==> src/rtl/keypad_scan_decoder.sv <==
// keypad_scan_decoder: scans a 4x4 active-low keypad, debounces press/release, one code strobe per press
module keypad_scan_decoder #(
   parameter int SCAN_CYCLES     = 27000,
   parameter int DEBOUNCE_CYCLES = 540000
) (
   input  logic       clk,
   input  logic       rstn,
   input  logic [3:0] col_in,
   output logic [3:0] row_out,
   output logic [3:0] KEY_Value,
   output logic       Value_en,
   output logic       key_down
);
   localparam int SW = (SCAN_CYCLES > 1) ? $clog2(SCAN_CYCLES) : 1;
   localparam int DW = (DEBOUNCE_CYCLES > 1) ? $clog2(DEBOUNCE_CYCLES) : 1;
   localparam logic [SW-1:0] SCAN_LAST = SW'(SCAN_CYCLES - 1);
   localparam logic [DW-1:0] DEB_LAST  = DW'(DEBOUNCE_CYCLES - 1);

   typedef enum logic [1:0] {SCAN, DEB_PRESS, HELD} state_t;

   state_t          r_state, w_state;
   logic [3:0]      r_sync1, r_cs;
   logic [1:0]      r_row, w_row;
   logic [1:0]      r_col, w_col;
   logic [SW-1:0]   r_scan_cnt, w_scan_cnt;
   logic [DW-1:0]   r_deb_cnt, w_deb_cnt;
   logic [DW-1:0]   r_rel_cnt, w_rel_cnt;
   logic [3:0]      r_key, w_key;
   logic            r_value_en, w_value_en;
   logic            r_key_down, w_key_down;
   logic [1:0]      w_low_col;
   logic [3:0]      w_code;

   // two-flop synchroniser for the asynchronous column inputs; idles high like the pull-ups
   always_ff @(posedge clk or negedge rstn) begin
      if (!rstn) begin
         r_sync1 <= 4'hF;
         r_cs    <= 4'hF;
      end else begin
         r_sync1 <= col_in;
         r_cs    <= r_sync1;
      end
   end

   // state and output registers
   always_ff @(posedge clk or negedge rstn) begin
      if (!rstn) begin
         r_state    <= SCAN;
         r_row      <= 2'd0;
         r_col      <= 2'd0;
         r_scan_cnt <= '0;
         r_deb_cnt  <= '0;
         r_rel_cnt  <= '0;
         r_key      <= 4'd0;
         r_value_en <= 1'b0;
         r_key_down <= 1'b0;
      end else begin
         r_state    <= w_state;
         r_row      <= w_row;
         r_col      <= w_col;
         r_scan_cnt <= w_scan_cnt;
         r_deb_cnt  <= w_deb_cnt;
         r_rel_cnt  <= w_rel_cnt;
         r_key      <= w_key;
         r_value_en <= w_value_en;
         r_key_down <= w_key_down;
      end
   end

   // lowest-index low column wins when several keys of one row are down
   always_comb begin
      w_low_col = !r_cs[0] ? 2'd0 : !r_cs[1] ? 2'd1 : !r_cs[2] ? 2'd2 : 2'd3;
   end

   // key code of the latched row/column position
   always_comb begin
      w_code = 4'd0;
      case ({r_row, r_col})
         4'h0: w_code = 4'd1;
         4'h1: w_code = 4'd2;
         4'h2: w_code = 4'd3;
         4'h3: w_code = 4'd11;
         4'h4: w_code = 4'd4;
         4'h5: w_code = 4'd5;
         4'h6: w_code = 4'd6;
         4'h7: w_code = 4'd12;
         4'h8: w_code = 4'd7;
         4'h9: w_code = 4'd8;
         4'hA: w_code = 4'd9;
         4'hB: w_code = 4'd13;
         4'hC: w_code = 4'd15;
         4'hD: w_code = 4'd0;
         4'hE: w_code = 4'd10;
         4'hF: w_code = 4'd14;
         default: w_code = 4'd0;
      endcase
   end

   // scan / press-debounce / held-until-release sequencing
   always_comb begin
      w_state    = r_state;
      w_row      = r_row;
      w_col      = r_col;
      w_scan_cnt = r_scan_cnt;
      w_deb_cnt  = r_deb_cnt;
      w_rel_cnt  = r_rel_cnt;
      w_key      = r_key;
      w_value_en = 1'b0;
      w_key_down = r_key_down;
      case (r_state)
         SCAN: begin
            if (r_scan_cnt == SCAN_LAST) begin
               w_scan_cnt = '0;
               if (r_cs == 4'hF) begin
                  w_row = r_row + 2'd1;
               end else begin
                  w_col     = w_low_col;
                  w_deb_cnt = '0;
                  w_state   = DEB_PRESS;
               end
            end else begin
               w_scan_cnt = r_scan_cnt + 1'b1;
            end
         end
         DEB_PRESS: begin
            if (r_cs[r_col]) begin
               w_scan_cnt = '0;
               w_state    = SCAN;
            end else if (r_deb_cnt == DEB_LAST) begin
               w_value_en = 1'b1;
               w_key      = w_code;
               w_key_down = 1'b1;
               w_rel_cnt  = '0;
               w_state    = HELD;
            end else begin
               w_deb_cnt = r_deb_cnt + 1'b1;
            end
         end
         HELD: begin
            if (r_cs != 4'hF) begin
               w_rel_cnt = '0;
            end else if (r_rel_cnt == DEB_LAST) begin
               w_key_down = 1'b0;
               w_row      = r_row + 2'd1;
               w_scan_cnt = '0;
               w_state    = SCAN;
            end else begin
               w_rel_cnt = r_rel_cnt + 1'b1;
            end
         end
         default: w_state = SCAN;
      endcase
   end

   assign row_out   = ~(4'b0001 << r_row);
   assign KEY_Value = r_key;
   assign Value_en  = r_value_en;
   assign key_down  = r_key_down;
endmodule
==> config.mk <==
export PLATFORM = asap7
export DESIGN_NAME = keypad_scan_decoder
export DESIGN_NICKNAME = d
export VERILOG_FILES = /design/src/rtl/keypad_scan_decoder.sv
export SDC_FILE = /design/constraint.sdc
export NUM_CORES = 1
export LEC_CHECK = 0
export BUFFER_PORTS_ARGS = -buffer_cell BUFx2_ASAP7_75t_R
export CORE_MARGIN = 1
export CORE_UTILIZATION = 45
export CORNER = TC
export CTS_BUF_LIST = BUFx4_ASAP7_75t_R
export DETAILED_ROUTE_END_ITERATION = 10
export GPL_TIMING_DRIVEN = 1
export MAX_ROUTING_LAYER = M5
export PLACE_DENSITY = 0.76
export SLEW_MARGIN = 20
export SYNTH_ARGS = -nofsm -noshare
export SYNTH_HDL_FRONTEND = slang
export SYNTH_SLANG_ARGS = --single-unit
==> constraint.sdc <==
# times in ps, capacitances in fF
create_clock -name clk -period 360 [get_ports clk]
set_input_delay 36 -clock clk [delete_from_list [all_inputs] [get_ports clk]]
set_output_delay 36 -clock clk [all_outputs]
set_load 1 [all_outputs]
* Word level (Yosys, flattened, before mapping)
Memory sizes are Yosys's and may differ from the RTL's. A register that Yosys moved wholly into a read port is not among the register bits. Index checks and enable logic that the tools add are counted.
Operators by class: add/sub/neg operators 4, $lt $le $gt $ge 1, equality and inequality tests 18, shift operators 1, mux-type cells 40, bitwise logic cells 3, reductions and logical operators 14
Operator list (number):
- 20-bit two-way mux | 8
- 20-bit case mux with 2 select lines | 2
- 15-bit two-way mux | 4
- 15-bit case mux with 3 select lines | 1
- 20-bit by 1-bit adder with 20-bit output (second input constant) | 2
- 20-bit == test (second input constant) | 2
- 2-bit two-way mux | 12
- 5-bit AND reduction | 4
- 2-bit != test (second input constant) | 9
- 15-bit by 1-bit adder with 15-bit output (second input constant) | 1
- 15-bit == test (second input constant) | 1
- 1-bit two-way mux | 9
- 4-bit AND reduction | 2
- 3-bit != test (second input constant) | 2
- 2-bit case mux with 3 select lines | 1
- 3-bit AND reduction | 2
- 2-bit nonzero test | 3
- 4-bit == test (second input constant) | 1
- 4-bit != test (second input constant) | 1
- 4-bit NOT | 1
- 2-bit case mux with 2 select lines | 1
- 1-bit by 2-bit left shift with 4-bit output (first input constant) | 1
- 2-bit by 3-bit < comparator with 1-bit output (second input constant) | 1
- 3-bit nonzero test | 1
- other kinds (8) | 9
Word-level totals: flip-flop bits (word level) 71, memory bits (read-only) 64, output and inout port bits 10, logic and storage cells 92, memories kept 1
Memories:
- (name not given) | words 16, width 4, rd ports 1, clocked after Yosys merged registers in 1, write ports 0, line 78 | case ({r_row, r_col})

* Depth between registers and ports, before layout
Gate-level depths: netlist (run 1).
word-level depth 4, gate-level depth with buffers 10

* Least setup slack after synthesis (run 1)
OpenSTA, ideal clock, no wires.
path type register to register, start register r_cs[1], end register r_rel_cnt[7], setup time 25.5 ps, data arrival time 338.3 ps, required time 334.5 ps, slack -3.8 ps, cell stages (with the launch flop) 10, path through DFFASRHQNx1 > OR4x1 > BUFx6f > OR5x1 > OR5x1 > OA211x2 > BUFx6f > BUFx12f > AO21x1 > OAI21x1
On the way: longest elaborated chain between the ends 4, elaborated cells on any way between the ends 8, classes of those cells eq/ne: 3; mux: 4; reduce/logical: 1
Ends and longest elaborated chain:
- from (decl) | line 22 | logic [3:0] r_sync1, r_cs;
- from (signal assigned) | line 41 | r_cs <= r_sync1;
- 1-bit binary-select mux with 2-bit select | line 126 | if (r_cs[r_col]) begin
- 1-bit two-way mux (not written as such) | line 126
- 2-bit != test (no source line)
- 4-bit AND reduction (no source line)
- to (signal assigned) | line 63 | r_rel_cnt <= w_rel_cnt;
- to (decl) | line 27 | logic [DW-1:0] r_rel_cnt, w_rel_cnt;
Parallel ways exist; a longest one is shown, timed or not. The select of a mux whose other input is x is not followed. A chain may end at the register's enable or synchronous reset.

* Worst setup path in the final report (run 1)
start register r_rel_cnt[2], end register r_scan_cnt[13]
On the way: longest elaborated chain between the ends 3
Ends and longest elaborated chain:
- 20-bit == test | line 142 | end else if (r_rel_cnt == DEB_LAST) begin
- 2-bit != test (no source line)
- 4-bit AND reduction (no source line)
- to (signal assigned) | line 61 | r_scan_cnt <= w_scan_cnt;
- to (decl) | line 25 | logic [SW-1:0] r_scan_cnt, w_scan_cnt;
No other way between the ends.

==> impl_summary.txt, run 1 <==
----------------------------------------------------
[Power and ir drop]
  Net switching power of the design ... 0.000103 W
  Total power after layout ... 0.000305 W
  Int Power ... 0.000202 W
  Switching portion of total power ... 33.7%
  Peak VDD IR ... 1.39 mV
  Part of the power in combinational logic ... 5.8%
  Clock network fraction of total power ... 47.4%
  Portion of total power attributed to sequential cells ... 46.9%
  Standby leakage power ... 61.7 nW
  Power density over the cells ... 4040 mW/mm^2

[Yosys]
  Mean Syn Cell Area ... 0.143 sq um
  Cell area after synthesis ... 65.0 sq um
  Cell count after synthesis ... 456
  Share of synthesized area occupied by flip-flops and latches ... 43.8%
  Fraction of registers with async set/reset ... 100%
  Portion of synthesized cell area occupied by the leading cell type ... 43.8%
  Number of flip-flops and latches in the synthesized netlist ... 75
  Count of warnings emitted by yosys ... 1
  Prevailing post-synth register cell ... DFFASRHQNx1_ASAP7_75t_R
  Count of distinct cell types in the synthesized netlist ... 40
  Library cell with the largest summed area after synthesis ... DFFASRHQNx1_ASAP7_75t_R
  Top cells by area, synth ... DFFASRHQNx1_ASAP7_75t_R 44%, OAI21x1_ASAP7_75t_R 5.6%, OR3x1_ASAP7_75t_R 5.1%

[Final layout]
  Share of cells above drive strength 1 ... 27.1%
  Most frequent cells in the layout ... 75 x DFFASRHQNx1_ASAP7_75t_R, 75 x TIEHIx1_ASAP7_75t_R, 51 x INVx1_ASAP7_75t_R, 38 x OR3x1_ASAP7_75t_R, 38 x BUFx3_ASAP7_75t_R
  Area grow syn2layout ... 16.2%
  N_diodes ... 0
  Final layout net count ... 591

[Detailed routing]
  Detailed-routing iteration count for the pre-antenna-repair pass ... 4
  Total Routed Length ... 1.22 mm
  Vias per std cell ... 6.94
  Number of design rule violations left after detail routing ... 0
  ANT nets after route ... 0
  Number of DRC violations after detailed-routing iteration 0 ... 124
  Routed length per placed instance ... 1.80 um
  Via count ... 4708

[Floorplanning]
  Number of rows created at floorplan ... 44
  Die span in y ... 14.0 um
  CORE AREA ... 142 sq um
  Width of the die ... 14.0 um
  Starting Density ... 45.6%
  Die footprint ... 196 sq um
  I/O pins ... 16

[Global routing]
  Pin count of the biggest net entering global routing ... 39
  Number of global-route vias before repair ... 4383
  Global-route wire length before repair ... 2.01 mm
  Combined global-route utilization of all metal layers ... 10.2%
  Grt ovf ... 0

[Critical path]
  Crit end category ... register
  Setup crit start ... r_rel_cnt[2]$_DFFE_PN0P_
  Worst flop-to-flop path startpoint ... r_rel_cnt[2]$_DFFE_PN0P_
  Critical path peak fanout ... 27
  Critical Setup Path Class ... reg -> reg
  Data arrival time of the critical path ... 398 ps
  Category of the worst setup path launch point ... register
  Required time of the critical path ... 408 ps

[Place]
  Post-placement setup slack ... 14.2 ps
  Routability congestion estimate from global placement ... 0.623
  Detailed Place HPWL ... 880 um
  Port-buffer cells ... 15

[Clocking]
  TritonCTS buffer count ... 9
  Cell at the root of the clock tree ... BUFx4_ASAP7_75t_R
  Post-CTS clock slew at the launch and capture registers of the worst setup and hold paths ... 24 ps
  TritonCTS clock tree ... done
  H-tree depth ... 3
  Maximum count of clock buffers along a single path ... 2
  Number of clock sinks ... 75
  Insertion delay to the later sink of the worst-skew pair ... 65 ps

[Run]
  Number of max-capacitance violations reported ... 0

[Worst hold path]
  Hold crit path type ... in -> async

[STA]
  Accumulated negative setup slack ... 0 ps
  Slew at the pin with the worst max-slew slack ... 196 ps
  Highest clock rate ... 2860 MHz
  Number of failing hold endpoints at the final stage ... 0
  Minimum hold slack ... 2.46 ps
  Post-layout min period ... 350 ps
  Total of endpoints with negative setup slack in the final report ... 0
  Number of max-slew violations in the final report ... 0
  Worst clock skew on the final layout ... 5.04 ps
  Minimum setup slack in the final design ... 10.3 ps
  Final cycle utilization of the critical path ... 97.1%
  Worst slew margin relative to its limit ... 38.7%
  Setup repair after global routing missed its margin ... false

[Status]
  Status ... finished clean

----------------------------------------------------
==> final timing paths <==
path	endpoint	slack, ps	depth (start not counted)
max in group asynchronous	r_deb_cnt[15]$_DFFE_PN0P_	250	2
min in group clk	r_sync1[2]$_DFF_PN1_	4	3
worst max register to register	r_scan_cnt[13]$_DFFE_PN0P_	10	6
worst min-delay path	r_state[0]$_DFFE_PN0P_	2	1
worst min register to register	r_cs[2]$_DFF_PN1_	46	1
worst max-delay path	r_scan_cnt[13]$_DFFE_PN0P_	10	6
==> area by class of cell <==
class                           count  area, sq um
Fill cell                         751         66.9
Multi-Input combinational cell    305         31.8
Sequential cell                    75         28.4
Timing Repair Buffer               67         5.73
Tie cell                           75         3.28
Tap cell                           88         2.57
Inverter                           52         2.29
Clock buffer                       10         1.02
Clock inverter                      6        0.408
==> power groups by stage <==
stage	clock (W)	sequential [W]	combinational [W]
5_1_grt	0.000155	0.000143	0.0000189
4_1_cts	0.000147	0.000143	0.0000170
6_report	0.000145	0.000143	0.0000176
2_1_floorplan	0	0.000148	0.00000793
3_5_place_dp	0	0.000148	0.0000156
3_3_place_gp	0	0.000148	0.0000154
==> through the flow <==
| step | area (sq um) | instances | util, % |
|---|---|---|---|
| after detailed placement | 73.4 | 652 | 51.5 |
| after global placement | 73.4 | 652 | 51.5 |
| final | 75.5 | 678 | 53.0 |
| after CTS | 75.4 | 676 | 52.9 |
| after floorplan | 68.2 | 530 | - |
| after global routing | 75.5 | 678 | 53.0 |
==> kinds of logic after synthesis <==
kind of cell	Yosys count	share of synthesized area, %
other	1	0.0673
AND/OR/NAND/NOR	173	25.6
buffers and inverters	75	7.27
flip-flops	75	43.8
AO/OA/AOI/OAI	129	22.6
XOR/XNOR	3	0.740
==> layer usage <==
metal / vias up / routed length, um / GRT usage (%)
M5: 0 / 22 / 2.40
M7: - / 0 / -
M6: 0 / 0 / -
M3: 210 / 638 / 16.4
M2: 2682 / 471 / 17.6
M4: 18 / 87 / 1.79
M1: 1798 / - / -
==> cells in the mapped netlist (13+ instances only) <==
cell                     number
AND2x2_ASAP7_75t_R           13
AO21x1_ASAP7_75t_R           23
AOI21x1_ASAP7_75t_R          19
BUFx2_ASAP7_75t_R            13
DFFASRHQNx1_ASAP7_75t_R      75
INVx1_ASAP7_75t_R            51
NAND2x1_ASAP7_75t_R          25
NOR2x1_ASAP7_75t_R           22
OA21x2_ASAP7_75t_R           29
OAI21x1_ASAP7_75t_R          31
OR3x1_ASAP7_75t_R            38
OR4x1_ASAP7_75t_R            20
==> repair_timing <==
item / 4_1_cts / 5_1_grt
hold endpoints to repair: 4 / 2
setup buffers: 0 / 0
resized for setup: 0 / 0
hold buffers: 8 / 2
==> registers in the layout, indices dropped and copies added, names as in the netlist <==
signal	count
KEY_Value	4
Value_en	1
key_down	1
r_col	2
r_cs	4
r_deb_cnt	20
r_rel_cnt	20
r_row	2
r_scan_cnt	15
r_state	2
r_sync1	4
==> critical path, cell delays in order, from the launching register on <==
cell	delay, ps
DFFASRHQNx1_ASAP7_75t_R	74
OR5x1_ASAP7_75t_R	56
OR2x2_ASAP7_75t_R	27
OR4x1_ASAP7_75t_R	43
AO22x2_ASAP7_75t_R	69
OAI21x1_ASAP7_75t_R	27
AND3x2_ASAP7_75t_R	32
(Power assumes the default switching activity.)
==> run 2, diff against run 1 <==
--- a/config.mk
+++ b/config.mk
@@ -9,7 +9,7 @@
 export CORE_MARGIN = 1
 export CORE_UTILIZATION = 45
 export CORNER = TC
-export CTS_BUF_LIST = BUFx4_ASAP7_75t_R
+export CTS_BUF_LIST = BUFx16f_ASAP7_75t_R
 export DETAILED_ROUTE_END_ITERATION = 10
 export GPL_TIMING_DRIVEN = 1
 export MAX_ROUTING_LAYER = M5
==> run 2 against run 1 <==
  * Worst hold slack better by 4.4 ps
  * Final area rose by 2.0%
  * Die area is the same
  * Sequential cell count unchanged
  * Maximum frequency is 0.34% higher
  * Clock power is 97% higher
  * Worst setup slack better by 1.2 ps
  * Total power rose by 47%
  * Clock skew is 0.83 ps lower
==> impl_summary.txt, run 2 (synthesis gave the netlist of run 1 again) <==
----------------------------------------------------
[Status]
  Status ... finished clean (unchanged)

[Floorplanning]
  Starting Density ... 45.6% (unchanged)
  Die footprint ... 196 sq um (unchanged)
  Number of rows created at floorplan ... 44 (unchanged)
  Die span in y ... 14.0 um (unchanged)
  CORE AREA ... 142 sq um (unchanged)
  I/O pins ... 16 (unchanged)
  Width of the die ... 14.0 um (unchanged)

[Clocking]
  Cell at the root of the clock tree ... BUFx16f_ASAP7_75t_R (was BUFx4_ASAP7_75t_R)
  Number of clock sinks ... 75 (unchanged)
  Post-CTS clock slew at the launch and capture registers of the worst setup and hold paths ... 11 ps (was 24 ps)
  Insertion delay to the later sink of the worst-skew pair ... 48 ps (was 65 ps)
  H-tree depth ... 3 (unchanged)
  TritonCTS clock tree ... done (unchanged)
  TritonCTS buffer count ... 9 (unchanged)
  Maximum count of clock buffers along a single path ... 2 (unchanged)
  Number of buffers inserted by post-CTS setup repair ... 0 (unchanged)
  Hold buffer count at CTS ... 4 (was 8)
  Count of cells resized by post-cts repair ... 0 (unchanged)

[Final layout]
  Most frequent cells in the layout ... 75 x DFFASRHQNx1_ASAP7_75t_R, 75 x TIEHIx1_ASAP7_75t_R, 52 x INVx1_ASAP7_75t_R, 38 x OR3x1_ASAP7_75t_R, 38 x BUFx3_ASAP7_75t_R (was 75 x DFFASRHQNx1_ASAP7_75t_R, 75 x TIEHIx1_ASAP7_75t_R, 51 x INVx1_ASAP7_75t_R, 38 x OR3x1_ASAP7_75t_R, 38 x BUFx3_ASAP7_75t_R)
  Filler cells ... 735 (was 751)
  Final standard cell area without fillers ... 77.0 sq um (was 75.5 sq um)
  Share of cells above drive strength 1 ... 26.2% (was 27.1%)
  Area grow syn2layout ... 18.5% (was 16.2%)
  Sequential Area ... 28.4 sq um (unchanged)
  Non-filler instance count after layout ... 672 (was 678)
  Area used by multi-input combinational logic ... 31.8 sq um (unchanged)
  Top Registers ... r_deb_cnt (20), r_rel_cnt (20), r_scan_cnt (15) (unchanged)
  N_diodes ... 0 (unchanged)
  Final layout net count ... 585 (was 591)

[Detailed routing]
  Detailed-routing iteration count for the pre-antenna-repair pass ... 4 (unchanged)
  Vias per std cell ... 6.99 (was 6.94)
  Routed length per placed instance ... 1.81 um (was 1.80 um)
  Via count ... 4695 (was 4708)
  Number of design rule violations left after detail routing ... 0 (unchanged)
  ANT nets after route ... 0 (unchanged)
  Total Routed Length ... 1.22 mm (about the same)
  Number of DRC violations after detailed-routing iteration 0 ... 111 (was 124)

[Critical path]
  Cells on worst reg2reg path ... 6 (unchanged)
  Required time of the critical path ... 388 ps (was 408 ps)
  Data arrival time of the critical path ... 377 ps (was 398 ps)
  Crit end category ... register (unchanged)
  Critical path peak fanout ... 27 (unchanged)
  Critical Setup Path Class ... reg -> reg (unchanged)
  Category of the worst setup path launch point ... register (unchanged)

[Place]
  Routability congestion estimate from global placement ... 0.623 (unchanged)
  Placed Instance Area ... 73.4 sq um (unchanged)
  Detailed Place HPWL ... 880 um (unchanged)
  Cell total after placement ... 652 (unchanged)
  Port-buffer cells ... 15 (unchanged)
  Post-placement setup slack ... 14.2 ps (unchanged)

[Power and ir drop]
  Power density over the cells ... 5820 mW/mm^2 (was 4040 mW/mm^2)
  Standby leakage power ... 64.7 nW (was 61.7 nW)
  Peak VDD IR ... 2.42 mV (was 1.39 mV)

[STA]
  Worst clock skew on the final layout ... 4.21 ps (was 5.04 ps)
  Slew at the pin with the worst max-slew slack ... 191 ps (was 196 ps)
  Number of max-slew violations in the final report ... 0 (unchanged)
  Final cycle utilization of the critical path ... 96.8% (was 97.1%)
  Accumulated negative setup slack ... 0 ps (unchanged)
  Total of endpoints with negative setup slack in the final report ... 0 (unchanged)
  Setup repair after global routing missed its margin ... false (unchanged)
  Highest clock rate ... 2870 MHz (was 2860 MHz)
  Minimum hold slack ... 6.89 ps (was 2.46 ps)
  Minimum setup slack in the final design ... 11.4 ps (was 10.3 ps)
  Number of failing hold endpoints at the final stage ... 0 (unchanged)
  Post-layout min period ... 349 ps (was 350 ps)
  Worst slew margin relative to its limit ... 40.4% (was 38.7%)

[Global routing]
  Pin count of the biggest net entering global routing ... 39 (unchanged)
  Combined global-route utilization of all metal layers ... 10.2% (about the same)
  Grt ovf ... 0 (unchanged)
  Number of global-route vias before repair ... 4348 (was 4383)
  Global-route wire length before repair ... 2.01 mm (about the same)

[Worst hold path]
  Cell depth of the worst min-delay path ... 2
  Hold crit path type ... in -> reg (was in -> async)

[Run]
  Number of max-capacitance violations reported ... 0 (unchanged)

----------------------------------------------------
-- run 2: changes by cell type in the layout (fill, tap and decap cells not counted), sizes merged --
cell  previous run  this run
BUF             77        70
INV             58        59
-- run 2: stage by stage --
step	power [W]	utilization, %
after floorplan	0.000156	-
after global placement	0.000163	51.5
after detailed placement	0.000163	51.5
after CTS	0.000450	54.1
after global routing	0.000460	54.1
final	0.000448	54.1
-- run 2: worst paths after layout --
check / from / slack, ps / end
max: r_rel_cnt[2]$_DFFE_PN0P_ / 11 / r_scan_cnt[5]$_DFFE_PN0P_
max in group asynchronous: rstn / 230 / key_down$_DFFE_PN0P_
min in group asynchronous: rstn / 21 / r_state[0]$_DFFE_PN0P_
max reg2reg: r_rel_cnt[2]$_DFFE_PN0P_ / 11 / r_scan_cnt[5]$_DFFE_PN0P_
min: col_in[0] / 7 / r_sync1[0]$_DFF_PN1_
min reg2reg: r_sync1[2]$_DFF_PN1_ / 47 / r_cs[2]$_DFF_PN1_
-- run 2: metal layers --
metal	up-vias	wire [um]	GRT usage [%]
M3	248	633	16.3
M5	0	16	1.91
M6	0	0	-
M7	-	0	-
M4	14	95	2.09
M1	1786	-	-
M2	2647	469	17.9
-- run 2: critical path: stages (launching register included) --
cell	delay [ps]
DFFASRHQNx1_ASAP7_75t_R	70
OR5x1_ASAP7_75t_R	56
OR2x2_ASAP7_75t_R	27
OR4x1_ASAP7_75t_R	43
AO22x2_ASAP7_75t_R	69
OAI21x1_ASAP7_75t_R	27
OA211x2_ASAP7_75t_R	31
-- run 2: area by class of cell --
class / instances / area share (%)
clock buffers: 9 / 3.75
well taps: 88 / 3.33
tie cells: 75 / 4.26
repair buffers: 61 / 6.88
flip-flops and latches: 75 / 36.9
clock inverters: 7 / 0.587
inverters: 52 / 2.97
multi-input cells: 305 / 41.3
-- run 2: power by group --
group / internal (W) / total [W] / switching (W)
clock: 0.000177 / 0.000286 / 0.000109
sequential: 0.000145 / 0.000145 / 0.000000608
combinational: 0.00000355 / 0.0000165 / 0.0000129
